===== src/rtl/window_gen_3x3_if.sv =====
// rtl/window_gen_3x3_if.sv - pixel stream in / 3x3 window out bundle for window_gen_3x3
interface window_gen_3x3_if #(
    parameter int IMG_W = 8,
    parameter int IMG_H = 8
);
    localparam int CW = $clog2(IMG_W);
    localparam int RW = $clog2(IMG_H);

    logic                   pix_valid_i;
    logic [7:0]             pixel_i;
    logic [2:0][2:0][7:0]   window_o;
    logic                   window_valid_o;
    logic [RW-1:0]          win_row_o;
    logic [CW-1:0]          win_col_o;
    logic                   frame_done_o;

    modport slave (
        input  pix_valid_i, pixel_i,
        output window_o, window_valid_o, win_row_o, win_col_o, frame_done_o
    );

    modport master (
        output pix_valid_i, pixel_i,
        input  window_o, window_valid_o, win_row_o, win_col_o, frame_done_o
    );
endinterface


===== src/rtl/window_gen_3x3.sv =====
// rtl/window_gen_3x3.sv - streaming 3x3 sliding-window generator with two line buffers
module window_gen_3x3 #(
    parameter int IMG_W = 8,
    parameter int IMG_H = 8
) (
    input  logic             clk_i,
    input  logic             rst_i,
    window_gen_3x3_if.slave  s
);
    localparam int CW = $clog2(IMG_W);
    localparam int RW = $clog2(IMG_H);

    typedef enum logic {S_FILL, S_RUN} state_t;

    state_t                 state_q, state_d;
    logic [CW-1:0]          col_q, col_d;
    logic [RW-1:0]          row_q, row_d;
    logic [2:0][2:0][7:0]   win_q, win_d;
    logic                   win_valid_q, win_valid_d;
    logic [RW-1:0]          win_row_q, win_row_d;
    logic [CW-1:0]          win_col_q, win_col_d;
    logic                   frame_done_q, frame_done_d;

    logic [7:0]             lb0_q [IMG_W];
    logic [7:0]             lb1_q [IMG_W];

    logic                   beat;
    logic                   last_col;
    logic                   last_row;

    assign beat     = s.pix_valid_i && !rst_i;
    assign last_col = (col_q == CW'(IMG_W - 1));
    assign last_row = (row_q == RW'(IMG_H - 1));

    // Line buffers carry no reset; rows 0-1 of every frame overwrite them before use.
    always_ff @(posedge clk_i) begin
        if (beat) begin
            lb1_q[col_q] <= lb0_q[col_q];
            lb0_q[col_q] <= s.pixel_i;
        end
    end

    always_comb begin
        state_d      = state_q;
        col_d        = col_q;
        row_d        = row_q;
        win_d        = win_q;
        win_valid_d  = 1'b0;
        win_row_d    = win_row_q;
        win_col_d    = win_col_q;
        frame_done_d = 1'b0;

        if (beat) begin
            for (int k = 0; k < 3; k++) begin
                win_d[k][0] = win_q[k][1];
                win_d[k][1] = win_q[k][2];
            end
            win_d[0][2] = lb1_q[col_q];
            win_d[1][2] = lb0_q[col_q];
            win_d[2][2] = s.pixel_i;

            // In S_RUN the row is always >= 2, so only the column gates validity.
            win_valid_d = (state_q == S_RUN) && (col_q >= CW'(2));
            win_row_d   = row_q;
            win_col_d   = col_q;

            if (last_col) begin
                col_d = '0;
                if (last_row) begin
                    row_d        = '0;
                    frame_done_d = 1'b1;
                end else begin
                    row_d = row_q + RW'(1);
                end
            end else begin
                col_d = col_q + CW'(1);
            end

            case (state_q)
                S_FILL:  if (last_col && row_q == RW'(1)) state_d = S_RUN;
                S_RUN:   if (last_col && last_row)        state_d = S_FILL;
                default: state_d = S_FILL;
            endcase
        end
    end

    always_ff @(posedge clk_i) begin
        if (rst_i) begin
            state_q      <= S_FILL;
            col_q        <= '0;
            row_q        <= '0;
            win_q        <= '0;
            win_valid_q  <= 1'b0;
            win_row_q    <= '0;
            win_col_q    <= '0;
            frame_done_q <= 1'b0;
        end else begin
            state_q      <= state_d;
            col_q        <= col_d;
            row_q        <= row_d;
            win_q        <= win_d;
            win_valid_q  <= win_valid_d;
            win_row_q    <= win_row_d;
            win_col_q    <= win_col_d;
            frame_done_q <= frame_done_d;
        end
    end

    assign s.window_o       = win_q;
    assign s.window_valid_o = win_valid_q;
    assign s.win_row_o      = win_row_q;
    assign s.win_col_o      = win_col_q;
    assign s.frame_done_o   = frame_done_q;
endmodule


===== src/flat_wrapper.sv =====
// flat-port wrapper written by rule: the top's interface ports become plain ports
module window_gen_3x3_flat 
#(
    parameter int IMG_W = 8,
    parameter int IMG_H = 8
)
  (clk_i, rst_i, s_pix_valid_i, s_pixel_i, s_window_o, s_window_valid_o, s_win_row_o, s_win_col_o, s_frame_done_o);
  window_gen_3x3_if #(.IMG_W(IMG_W), .IMG_H(IMG_H)) s_i ();
  input  logic clk_i;
  input  logic rst_i;
  input wire logic [$bits(s_i.pix_valid_i)-1:0] s_pix_valid_i;
  input wire logic [$bits(s_i.pixel_i)-1:0] s_pixel_i;
  output wire logic [$bits(s_i.window_o)-1:0] s_window_o;
  output wire logic [$bits(s_i.window_valid_o)-1:0] s_window_valid_o;
  output wire logic [$bits(s_i.win_row_o)-1:0] s_win_row_o;
  output wire logic [$bits(s_i.win_col_o)-1:0] s_win_col_o;
  output wire logic [$bits(s_i.frame_done_o)-1:0] s_frame_done_o;
  assign s_i.pix_valid_i = s_pix_valid_i;
  assign s_i.pixel_i = s_pixel_i;
  assign s_window_o = s_i.window_o;
  assign s_window_valid_o = s_i.window_valid_o;
  assign s_win_row_o = s_i.win_row_o;
  assign s_win_col_o = s_i.win_col_o;
  assign s_frame_done_o = s_i.frame_done_o;
  window_gen_3x3 #(.IMG_W(IMG_W), .IMG_H(IMG_H)) u_core (.clk_i(clk_i), .rst_i(rst_i), .s(s_i));
endmodule

===== config.mk =====
export PLATFORM = ihp-sg13g2
export DESIGN_NAME = window_gen_3x3_flat
export DESIGN_NICKNAME = d
export VERILOG_FILES = /design/src/rtl/window_gen_3x3_if.sv /design/src/rtl/window_gen_3x3.sv /design/src/flat_wrapper.sv
export SDC_FILE = /design/constraint.sdc
export NUM_CORES = 1
export LEC_CHECK = 0
export BUFFER_PORTS_ARGS = -buffer_cell sg13g2_buf_2
export CORE_MARGIN = 30
export CORE_UTILIZATION = 30
export DETAILED_ROUTE_END_ITERATION = 10
export HOLD_SLACK_MARGIN = 0.15
export MAX_ROUTING_LAYER = Metal4
export PLACE_DENSITY = 0.44
export REMOVE_ABC_BUFFERS = 1
export SLEW_MARGIN = 10
export SYNTH_ARGS = -nofsm -noshare
export SYNTH_HDL_FRONTEND = slang
export SYNTH_SLANG_ARGS = --single-unit

===== constraint.sdc =====
create_clock -name clk_i -period 1.45 [get_ports clk_i]
set_input_delay 0.0725 -clock clk_i [delete_from_list [all_inputs] [get_ports clk_i]]
set_output_delay 0.0725 -clock clk_i [all_outputs]
set_load 0.01 [all_outputs]

==> metrics.log, run 1 <==
[metrics] status: complete, no violations
[metrics] area growth from synthesis to layout: 22.1%
[metrics] Residual DRC: 0
[metrics] critical path start-end classification: reg -> reg
[metrics] total congestion overflow: 0
[metrics] leading area contributor after synthesis: dfrbpq_1
[metrics] worst slack at placement: 26.8 ps
[metrics] number of buffers between clock root and the deepest sink: 3
[metrics] post-route ant nets: 0
[metrics] global-route wire length before repair: roughly 53,000 um
[metrics] number of vias in the routed layout: roughly 6,400
[metrics] clock tree from TritonCTS: built
[metrics] Routed Metal4 length: between 150 and 200 um
[metrics] DRC violation total after the first TritonRoute iteration: about 180
[metrics] final hold vios: 0
[metrics] shortest clock period the worst path allows after layout: ~1300 ps
[metrics] worst min-delay path category: in -> reg
[metrics] number of buffer cells added on primary ports: 90
[metrics] routed length per instance: ~30 um
[metrics] latest clock arrival within the worst-skew pair: about 310 ps
[metrics] fill cell instance count of the final layout: 3,680
[metrics] transition at the pin with the smallest max-transition slack: between 300 and 400 ps
[metrics] initial antenna violation count: 0
[metrics] H-tree depth: 2
[metrics] sequential share of the synthesized area: between 50 and 60%
[metrics] WL Metal3: roughly 17,000 um
[metrics] core outline area: 0.0592 mm2
[metrics] cell count after synthesis: between 800 and 900
[metrics] setup skew after layout: 6.82 ps
[metrics] Die Wd: about 310 um
[metrics] clock net sink count: between 200 and 250
[metrics] area share of the leading cell type in the synthesized netlist: around three fifths
[metrics] Worst slew margin: 84.8%
[metrics] dominant synthesized flop cell: dfrbpq_1
[metrics] syn avg cell area: between 20 and 25 um2
[metrics] maximum operating frequency: ~750 MHz
[metrics] cell type of the slowest stage on the worst timing path: dfrbpq_1
[metrics] CP max FO: 8
[metrics] Final Net Count: ~1,200
[metrics] Tot GR Track Use: just under 7%
[metrics] non-filler cells, final: 1,210
[metrics] Tap Cells: 0
[metrics] Metal2 routed wirelength after detailed routing: between 15,000 and 20,000 um
[metrics] fraction of layout instances using a drive strength above 1: about an eighth
[metrics] post-CTS setup buffers: 0
[metrics] worst slack on hold paths: 154 ps
[metrics] number of max-slew violations in the final report: 0
[metrics] mean number of vias per cell: roughly 5.3
[metrics] peak per-stage delay on the critical path: about 270 ps
[metrics] clock buffers created by TritonCTS: 33
[metrics] Syn Std Cell Area: around 0.018 mm2
[metrics] final number of setup-violating endpoints: 0
[metrics] count of synthesis-stage warnings from yosys: 1
[metrics] area used by multi-input combinational logic: 0.00632 mm2
[metrics] Reg clk slew, reported paths: 30 ps
[metrics] crit start category: flip-flop
[metrics] max-cap violations: 0
[metrics] Die Y: roughly 310 um
[metrics] number of iterations in the first detailed-routing pass: 4
[metrics] post-route fraction of the period consumed by the critical path: 92.0%
[metrics] Pwr per Cell Area: between 700 and 800 mW/mm2
[metrics] most area-consuming cells after synthesis: dfrbpq_1, mux2_1, nand2b_1
[metrics] register bit total from synthesis: between 200 and 250
[metrics] placement-stage cell area: between 0.02 and 0.025 mm2
[metrics] post_cts resized: 0
[metrics] drt total wl: 35,300 um
[metrics] final worst slack: approximately 120 ps
[metrics] max-fanout violation count: 0
[metrics] required time at the worst-slack endpoint: between 1500 and 2000 ps
[metrics] routability congestion estimate from global placement: approximately 0.62
[metrics] initial core utilization: a little under a third
[metrics] count of different cell masters after synthesis: 29
[metrics] vias in the first global route: about 7,200
[metrics] worst vdd ir: 0.0101 V
[metrics] Antenna diodes: 0
[metrics] ordered cell list for the critical path: buf_2 -> mux2_1 -> mux4_1 -> buf_1 -> a22oi_1 -> inv_1
[metrics] cell total after placement: ~1,200
[metrics] Die Area: between 0.09 and 0.1 mm2
[metrics] unrepaired setup endpoints after global routing: no
[metrics] data arrival time at the worst-slack endpoint: approximately 1500 ps
[metrics] Row Count: 64
[metrics] Clock Root Buffer: buf_8
[metrics] footprint of the flip-flops and latches: 0.0107 mm2
[metrics] Layout Cell Area excl Fill: roughly 0.022 mm2
[metrics] pin count of the biggest net entering global routing: 9
[metrics] DP Wirelength: about 26,000 um
[metrics] Lkg Pwr: 2450 nW
[metrics] CP Capture Type: flip-flop
[metrics] boundary pin count: 91
worst paths after layout:
check / start / to / slack, ps / cells after the start
max reg2reg: flip-flop / u_core.s.window_o[45] / 120 / 6
min: rst_i / u_core.s.window_o[53] / 150 / 3
min reg2reg: u_core.lb1_q[4][6] / u_core.lb1_q[4][6] / 280 / 2
max: flip-flop / u_core.s.window_o[45] / 120 / 6
cells in the mapped netlist, types with 3 or more instances:
cell and instances:
buf_1 24, nor2_1 11, a22oi_1 12, mux2_1 157
mux4_1 10, buf_4 23, buf_8 11, nand2_1 78
a21oi_1 70, o21ai_1 43, inv_1 17, nand3_1 6
nor3_1 6, nand4_1 5, dfrbpq_1 218, buf_2 20
nand2b_1 90, nor2b_1 5, a221oi_1 6, xnor2_1 3
power breakdown:
| group | internal, mW | switching, mW |
|---|---|---|
| registers | 9.29 | 0.304 |
| logic | 0.900 | 0.714 |
| clock network | 3.14 | 1.76 |
| total | 13.3 | 2.77 |
timing repair:
item,in CTS,in global routing
setup endpoints to repair,0,0
hold buffers,10,0
endpoints found under the hold margin,42,0
per-layer routing:
metal / GRT usage (%) / vias to the layer above / part of all wire, %
Metal5: - / - / 0
Metal4: 0 / 0 / 0.43
Metal3: 8.95 / 13 / 49
Metal2: 11.0 / 2842 / 51
Metal1: - / 3559 / -
layout by cell type, fill, tap and decap left out, types with 6 or more instances in the layout:
master and instances:
inv_1 17, nand2b_1 90, nand2_1 78, dfrbpq_1 218
nor2_1 11, tiehi 218, a22oi_1 12, a221oi_1 6
nand3_1 6, buf_16 29, mux2_1 157, a21oi_1 70
mux4_1 10, o21ai_1 43, dlygate4sd3_1 10, nor3_1 6
buf_2 112, buf_8 11, buf_1 79
registers in the layout, indices dropped and copies added (netlist names), named ones only:
register / count
u_core.lb1_q: 64
u_core.s.window_o: 72
u_core.state_q: 1
u_core.s.win_col_o: 3
u_core.lb0_q: 64
u_core.col_q: 3
u_core.row_q: 3
u_core.s.win_row_o: 3
u_core.s.frame_done_o: 1
u_core.s.window_valid_o: 1
critical path: cells and delay by family (launching register included):
| family | cells | cell delay, ps |
|---|---|---|
| mux | 2 | 410 |
| flops | 1 | 270 |
| compound gates | 1 | 120 |
| buf+inv | 3 | 420 |
stage by stage:
step / power (mW) / TNS, ps / utilization, %
after floorplan: 10.7 / -52280 / -
after CTS: 16.3 / 0 / 37.2
final: 16.1 / 0 / 37.2
after global routing: 16.7 / 0 / 37.2
after global placement: 11.3 / 0 / 34.5
after detailed placement: 11.3 / 0 / 34.5
layout make-up:
| cell class | instances | share of cell area (%) |
|---|---|---|
| sequential | 218 | 48.4 |
| tie | 218 | 7.18 |
| timing repair buffer | 210 | 8.79 |
| inverter | 17 | 0.420 |
| multi-input combinational | 513 | 28.7 |
| clock buffer | 34 | 6.50 |
cell families (layout without fill, tap and decap cells):
logic type             Yosys count  count (layout)  synth area share (%)
flip-flops                     218             218                  59.2
AND/OR/NAND/NOR                209             209                  9.76
multiplexers                   167             167                  17.9
AO/OA/AOI/OAI                  132             132                  6.95
buffers and inverters           95             261                  5.77
XOR/XNOR                         5               5                 0.402
other                            1             218                0.0402
(Power assumes the default switching activity.)
==> run 2: changes to the inputs <==
PLACE_DENSITY = 0.56   (was 0.44)
==> metrics.log, run 2 (same netlist as run 1, synthesis figures left out) <==
[metrics] routability congestion estimate from global placement: 0.629 (+1.8%)
[metrics] overall power after layout: 16.1 mW (+0.13%)
[metrics] core outline area: 0.0592 mm2 (unchanged)
[metrics] Reg clk slew, reported paths: 30 ps (about the same)
[metrics] H-tree depth: 2 (unchanged)
[metrics] R2R setup slack: 130 ps (about the same)
[metrics] clock tree from TritonCTS: built
[metrics] total congestion overflow: 0 (unchanged)
[metrics] number of buffer cells added on primary ports: 90 (unchanged)
[metrics] maximum operating frequency: 735 MHz (-2.0%)
[metrics] Layout Cell Area excl Fill: 0.0221 mm2 (+0.45%)
[metrics] crit start category: primary input
[metrics] mean number of vias per cell: 5.38 (+1.5%)
[metrics] vias in the first global route: 7,261 (+0.35%)
[metrics] Residual DRC: 0 (unchanged)
[metrics] max-cap violations: 0 (unchanged)
[metrics] final worst slack: 89.7 ps (-27.0 ps)
[metrics] accumulated negative setup slack: 0 ps (unchanged)
[metrics] transition at the pin with the smallest max-transition slack: 466 ps (+84.7 ps)
[metrics] max-fanout violation count: 0 (unchanged)
[metrics] boundary pin count: 91 (unchanged)
[metrics] required time at the worst-slack endpoint: 1640 ps (about the same)
[metrics] Tap Cells: 0 (unchanged)
[metrics] status: complete, no violations
[metrics] post-route ant nets: 0 (unchanged)
[metrics] post-route fraction of the period consumed by the critical path: 93.8% (+1.9 points)
[metrics] Die Y: 305 um (unchanged)
[metrics] drt total wl: 33,800 um (-4.2%)
[metrics] worst min-delay path category: reg -> reg
[metrics] final hold vios: 0 (unchanged)
[metrics] commonest cells after routing, fill and taps aside: dfrbpq_1, tiehi, mux2_1, buf_2, nand2b_1
[metrics] number of max-slew violations in the final report: 0 (unchanged)
[metrics] placement-stage cell area: 0.0205 mm2 (+0.47%)
[metrics] global-route wire length before repair: 51,400 um (-2.9%)
[metrics] number of iterations in the first detailed-routing pass: 4 (unchanged)
[metrics] Lkg Pwr: 2450 nW (about the same)
[metrics] number of flip-flops in the largest register: 72 (unchanged)
[metrics] Worst slew margin: 81.4% (-3.4 points)
[metrics] Final Net Count: 1,223 (+0.082%)
[metrics] worst slack at placement: 97.6 ps (+70.9 ps)
[metrics] worst vdd ir: 0.00974 V (-3.6%)
[metrics] Row Count: 64 (unchanged)
[metrics] setup skew after layout: 6.44 ps (-0.383 ps)
[metrics] latest clock arrival within the worst-skew pair: 310 ps (about the same)
[metrics] CP Capture Type: flip-flop
[metrics] Die Wd: 305 um (unchanged)
[metrics] fraction of layout instances using a drive strength above 1: 13.3% (+0.24 points)
[metrics] final number of setup-violating endpoints: 0 (unchanged)
[metrics] clock net sink count: 218 (unchanged)
[metrics] DP Wirelength: 25,600 um (-2.8%)
[metrics] shortest clock period the worst path allows after layout: 1360 ps (+27.0 ps)
[metrics] cell total after placement: 1,167 (+0.086%)
[metrics] critical path start-end classification: in -> reg
[metrics] routed length per instance: 27.9 um (-4.3%)
[metrics] area growth from synthesis to layout: 22.7%
[metrics] Clock Root Buffer: buf_8
[metrics] Pwr per Cell Area: 728 mW/mm2 (-0.32%)
[metrics] Antenna diodes: 0 (unchanged)
[metrics] number of buffers between clock root and the deepest sink: 3 (unchanged)
[metrics] DRC violation total after the first TritonRoute iteration: 234 (+32%)
[metrics] CP max FO: 8 (unchanged)
[metrics] data arrival time at the worst-slack endpoint: 1550 ps (+30 ps)
[metrics] worst slack on hold paths: 285 ps (+131 ps)
[metrics] pin count of the biggest net entering global routing: 9 (unchanged)
[metrics] utilization after layout: 37.4% (+0.17 points)
[metrics] Die Area: 0.0932 mm2 (unchanged)
[metrics] initial core utilization: 30.5% (unchanged)
[metrics] clock buffers created by TritonCTS: 33 (unchanged)
[metrics] non-filler cells, final: 1,211 (+0.083%)
[metrics] unrepaired setup endpoints after global routing: no
[metrics] initial antenna violation count: 0 (unchanged)
[metrics] Tot GR Track Use: 6.56% (-0.27 points)
[metrics] number of vias in the routed layout: 6,517 (+1.6%)
## run 2: cell count changes in the layout (fill, tap and decap cells not counted), sizes merged
cell | before | now
buf | 234 | 235
## run 2: final cells by class
cell class | count | area, um2
clock buffers | 34 | 1430
fillers | 3641 | 37100
repair buffers | 211 | 2040
tie cells | 218 | 1580
flip-flops and latches | 218 | 10700
inverters | 17 | 92.5
multi-input cells | 513 | 6320
## run 2: path summary, 6_finish.rpt
kind,start,end,cells past startpoint
min,u_core.lb1_q[0][4],u_core.lb1_q[0][4],2
max,rst_i,u_core.lb0_q[0][2],7
max reg2reg,u_core.col_q[0],u_core.lb0_q[5][6],5
min reg2reg,u_core.lb1_q[0][4],u_core.lb1_q[0][4],2
## run 2: layer usage
metal	up-vias	GRT usage (%)	wire [um]
Metal4	0	0	92
Metal5	-	-	0
Metal3	22	8.76	17100
Metal1	3577	-	-
Metal2	2918	10.3	16600
## run 2: repair_timing
item | CTS | global route
setup buffers | 0 | 0
endpoints found under the hold margin | 46 | 0
setup endpoints to repair | 0 | 9
hold buffers | 10 | 0
gates resized for setup | 0 | 2
## run 2: report_power, final
part	switching (mW)	total (mW)	internal (mW)
combinational	0.722	1.65	0.931
clock	1.73	4.88	3.14
sequential	0.307	9.60	9.29
## run 2: critical path: stages
cell and delay (ps):
dlygate4sd3_1 360, buf_2 130, nand2b_2 230, nor4_1 160, buf_2 160, buf_2 220
mux2_1 210
==> run 3: changes to the inputs <==
SETUP_SLACK_MARGIN = 0.1   (was unset)
==> metrics.log, run 3 (same netlist as run 1, synthesis figures left out) <==
[metrics] ordered cell list for the critical path: buf_1 -> nor4_1 -> buf_2 -> buf_2 -> mux2_1
[metrics] max-cap violations: 0 (unchanged)
[metrics] Row Count: 64 (unchanged)
[metrics] Die Wd: 305 um (unchanged)
[metrics] total congestion overflow: 0 (unchanged)
[metrics] DP Wirelength: 25,600 um (unchanged)
[metrics] R2R setup slack: 190 ps (+60 ps)
[metrics] routability congestion estimate from global placement: 0.629 (unchanged)
[metrics] Critical R2R Launch: u_core.col_q[1]
[metrics] clock buffers created by TritonCTS: 33 (unchanged)
[metrics] required time at the worst-slack endpoint: 1640 ps (about the same)
[metrics] boundary pin count: 91 (unchanged)
[metrics] Worst Hold Path EP: u_core.s.window_o[69]
[metrics] global-route wire length before repair: 51,400 um (about the same)
[metrics] transition at the pin with the smallest max-transition slack: 307 ps (-159 ps)
[metrics] most frequent CP cell: buf_2
[metrics] worst vdd ir: 0.00973 V (about the same)
[metrics] CP max FO: 8 (unchanged)
[metrics] Worst slew margin: 87.7% (+6.3 points)
[metrics] Tap Cells: 0 (unchanged)
[metrics] net switching share of the total power: 17.1% (about the same)
[metrics] DRC violation total after the first TritonRoute iteration: 245 (+4.7%)
[metrics] shortest clock period the worst path allows after layout: 1260 ps (-103 ps)
[metrics] fraction of layout instances using a drive strength above 1: 14.0% (+0.74 points)
[metrics] number of buffers between clock root and the deepest sink: 3 (unchanged)
[metrics] number of max-slew violations in the final report: 0 (unchanged)
[metrics] data arrival time at the worst-slack endpoint: 1440 ps (-110 ps)
[metrics] unrepaired setup endpoints after global routing: yes
[metrics] maximum operating frequency: 795 MHz (+8.2%)
[metrics] cell type of the slowest stage on the worst timing path: dfrbpq_1
[metrics] vias in the first global route: 7,267 (+0.083%)
[metrics] routed length per instance: 27.8 um (-0.22%)
[metrics] startpoint of the lowest-slack hold path: rst_i
[metrics] critical path start-end classification: reg -> reg
[metrics] initial antenna violation count: 0 (unchanged)
[metrics] clock net sink count: 218 (unchanged)
[metrics] Reg clk slew, reported paths: 30 ps (about the same)
[metrics] final number of setup-violating endpoints: 0 (unchanged)
[metrics] pin count of the biggest net entering global routing: 9 (unchanged)
[metrics] most common library cell in the layout ignoring fill and taps: tiehi
[metrics] number of buffer cells added on primary ports: 90 (unchanged)
[metrics] fill cell instance count of the final layout: 3,634 (-0.19%)
[metrics] crit start category: flip-flop
[metrics] Die Y: 305 um (unchanged)
[metrics] Pwr per Cell Area: 725 mW/mm2 (-0.42%)
[metrics] Seq pwr share: 59.5% (about the same)
[metrics] WL Metal3: 17,100 um (about the same)
[metrics] utilization after layout: 37.6% (+0.18 points)
[metrics] core outline area: 0.0592 mm2 (unchanged)
[metrics] final hold vios: 0 (unchanged)
[metrics] initial core utilization: 30.5% (unchanged)
[metrics] capturing point of the worst reg2reg path: u_core.lb0_q[0][2]
[metrics] power share of the combinational group: 10.3% (about the same)
[metrics] post-route fraction of the period consumed by the critical path: 86.7% (-7.1 points)
[metrics] area growth from synthesis to layout: 23.3%
[metrics] cells on worst reg2reg path: 5 (unchanged)
[metrics] Residual DRC: 0 (unchanged)
[metrics] setup skew after layout: 6.08 ps (-0.365 ps)
[metrics] Die Area: 0.0932 mm2 (unchanged)
[metrics] number of iterations in the first detailed-routing pass: 4 (unchanged)
[metrics] overall power after layout: 16.1 mW (about the same)
[metrics] clock share of power: 30.2% (about the same)
[metrics] CP Capture Type: flip-flop
[metrics] count of cells along the worst hold path: 3 (+1)
[metrics] H-tree depth: 2 (unchanged)
[metrics] number of vias in the routed layout: 6,536 (+0.29%)
[metrics] Clock Root Buffer: buf_8
[metrics] commonest cells after routing, fill and taps aside: tiehi, dfrbpq_1, mux2_1, buf_2, nand2b_1
[metrics] Internal Pwr Total: 13.4 mW (about the same)
[metrics] status: complete, no violations
[metrics] number of flip-flops in the largest register: 72 (unchanged)
[metrics] Antenna diodes: 0 (unchanged)
[metrics] latest clock arrival within the worst-skew pair: 310 ps (about the same)
[metrics] net switching power of the design: 2.76 mW (about the same)
[metrics] Final Net Count: 1,230 (+0.57%)
[metrics] max-fanout violation count: 0 (unchanged)
[metrics] peak per-stage delay on the critical path: 230 ps (-130 ps)
[metrics] Metal2 routed wirelength after detailed routing: 16,800 um (+0.91%)
[metrics] mean number of vias per cell: 5.37 (-0.28%)
[metrics] drt total wl: 33,900 um (+0.35%)
[metrics] Tot GR Track Use: 6.57% (about the same)
[metrics] post-route ant nets: 0 (unchanged)
[metrics] worst min-delay path category: in -> reg
[metrics] highest metal used: Metal4
[metrics] Routed Metal4 length: 70 um (-24%)
[metrics] clock tree from TritonCTS: built
[metrics] Lkg Pwr: 2440 nW (-0.20%)
-- run 3: worst max-delay path: cells and delay by family, from the launching register on --
kind | cells | cell delay, ps
buffers and inverters | 3 | 530
flip-flops | 1 | 230
multiplexers | 1 | 210
AND/OR/NAND/NOR | 1 | 180
-- run 3: area by class of cell --
| cell class | count | area (um2) | share of cell area [%] |
|---|---|---|---|
| Timing Repair Buffer | 218 | 2120 | 9.54 |
| Tie cell | 218 | 1580 | 7.11 |
| Multi-Input combinational cell | 513 | 6330 | 28.5 |
| Sequential cell | 218 | 10700 | 48.0 |
| Inverter | 17 | 92.5 | 0.416 |
| Clock buffer | 34 | 1430 | 6.44 |
-- run 3: repair_timing --
action,in CTS,in global routing
pin swaps,0,1
setup buffers,0,6
endpoints found under the hold margin,46,0
endpoints found under the setup margin,2,95
hold buffers,11,0
resized for setup,2,11
-- run 3: worst max-delay path by stage --
stage,start,endpoint
after floorplan,u_core.col_q[0],u_core.lb0_q[0][0]
after global placement,flip-flop,u_core.s.window_o[47]
final,u_core.col_q[1],u_core.lb0_q[0][2]
after detailed placement,flip-flop,u_core.s.window_o[43]
after global routing,s_pix_valid_i,u_core.s.window_o[64]
after CTS,u_core.col_q[0],u_core.lb0_q[5][6]
-- run 3: per-stage QoR --
| step | hold slack (ps) | setup WS [ps] | setup TNS (ps) | cell area (um2) | cells |
|---|---|---|---|---|---|
| 4_1_cts | 197 | 128 | 0 | 22200 | 1212 |
| 3_5_place_dp | 257 | 97.6 | 0 | 20500 | 1167 |
| 2_1_floorplan | 125 | -629 | -52280 | 18700 | 966 |
| 3_3_place_gp | 249 | 114 | 0 | 20500 | 1167 |
| 6_report | 216 | 192 | 0 | 22300 | 1218 |
| 5_1_grt | 227 | 80.3 | 0 | 22300 | 1218 |
-- run 3: power groups by stage --
stage / registers, mW / logic (mW) / clock network (mW)
after floorplan: 9.61 / 1.07 / 0
after global placement: 9.67 / 1.62 / 0
after detailed placement: 9.67 / 1.64 / 0
after CTS: 9.60 / 1.68 / 4.99
after global routing: 9.67 / 1.85 / 5.19
final: 9.60 / 1.66 / 4.88
-- run 3: layer usage --
layer,GRT usage [%],vias up
Metal1,-,3587
Metal2,10.4,2931
Metal3,8.76,18
Metal4,0,0
Metal5,-,-
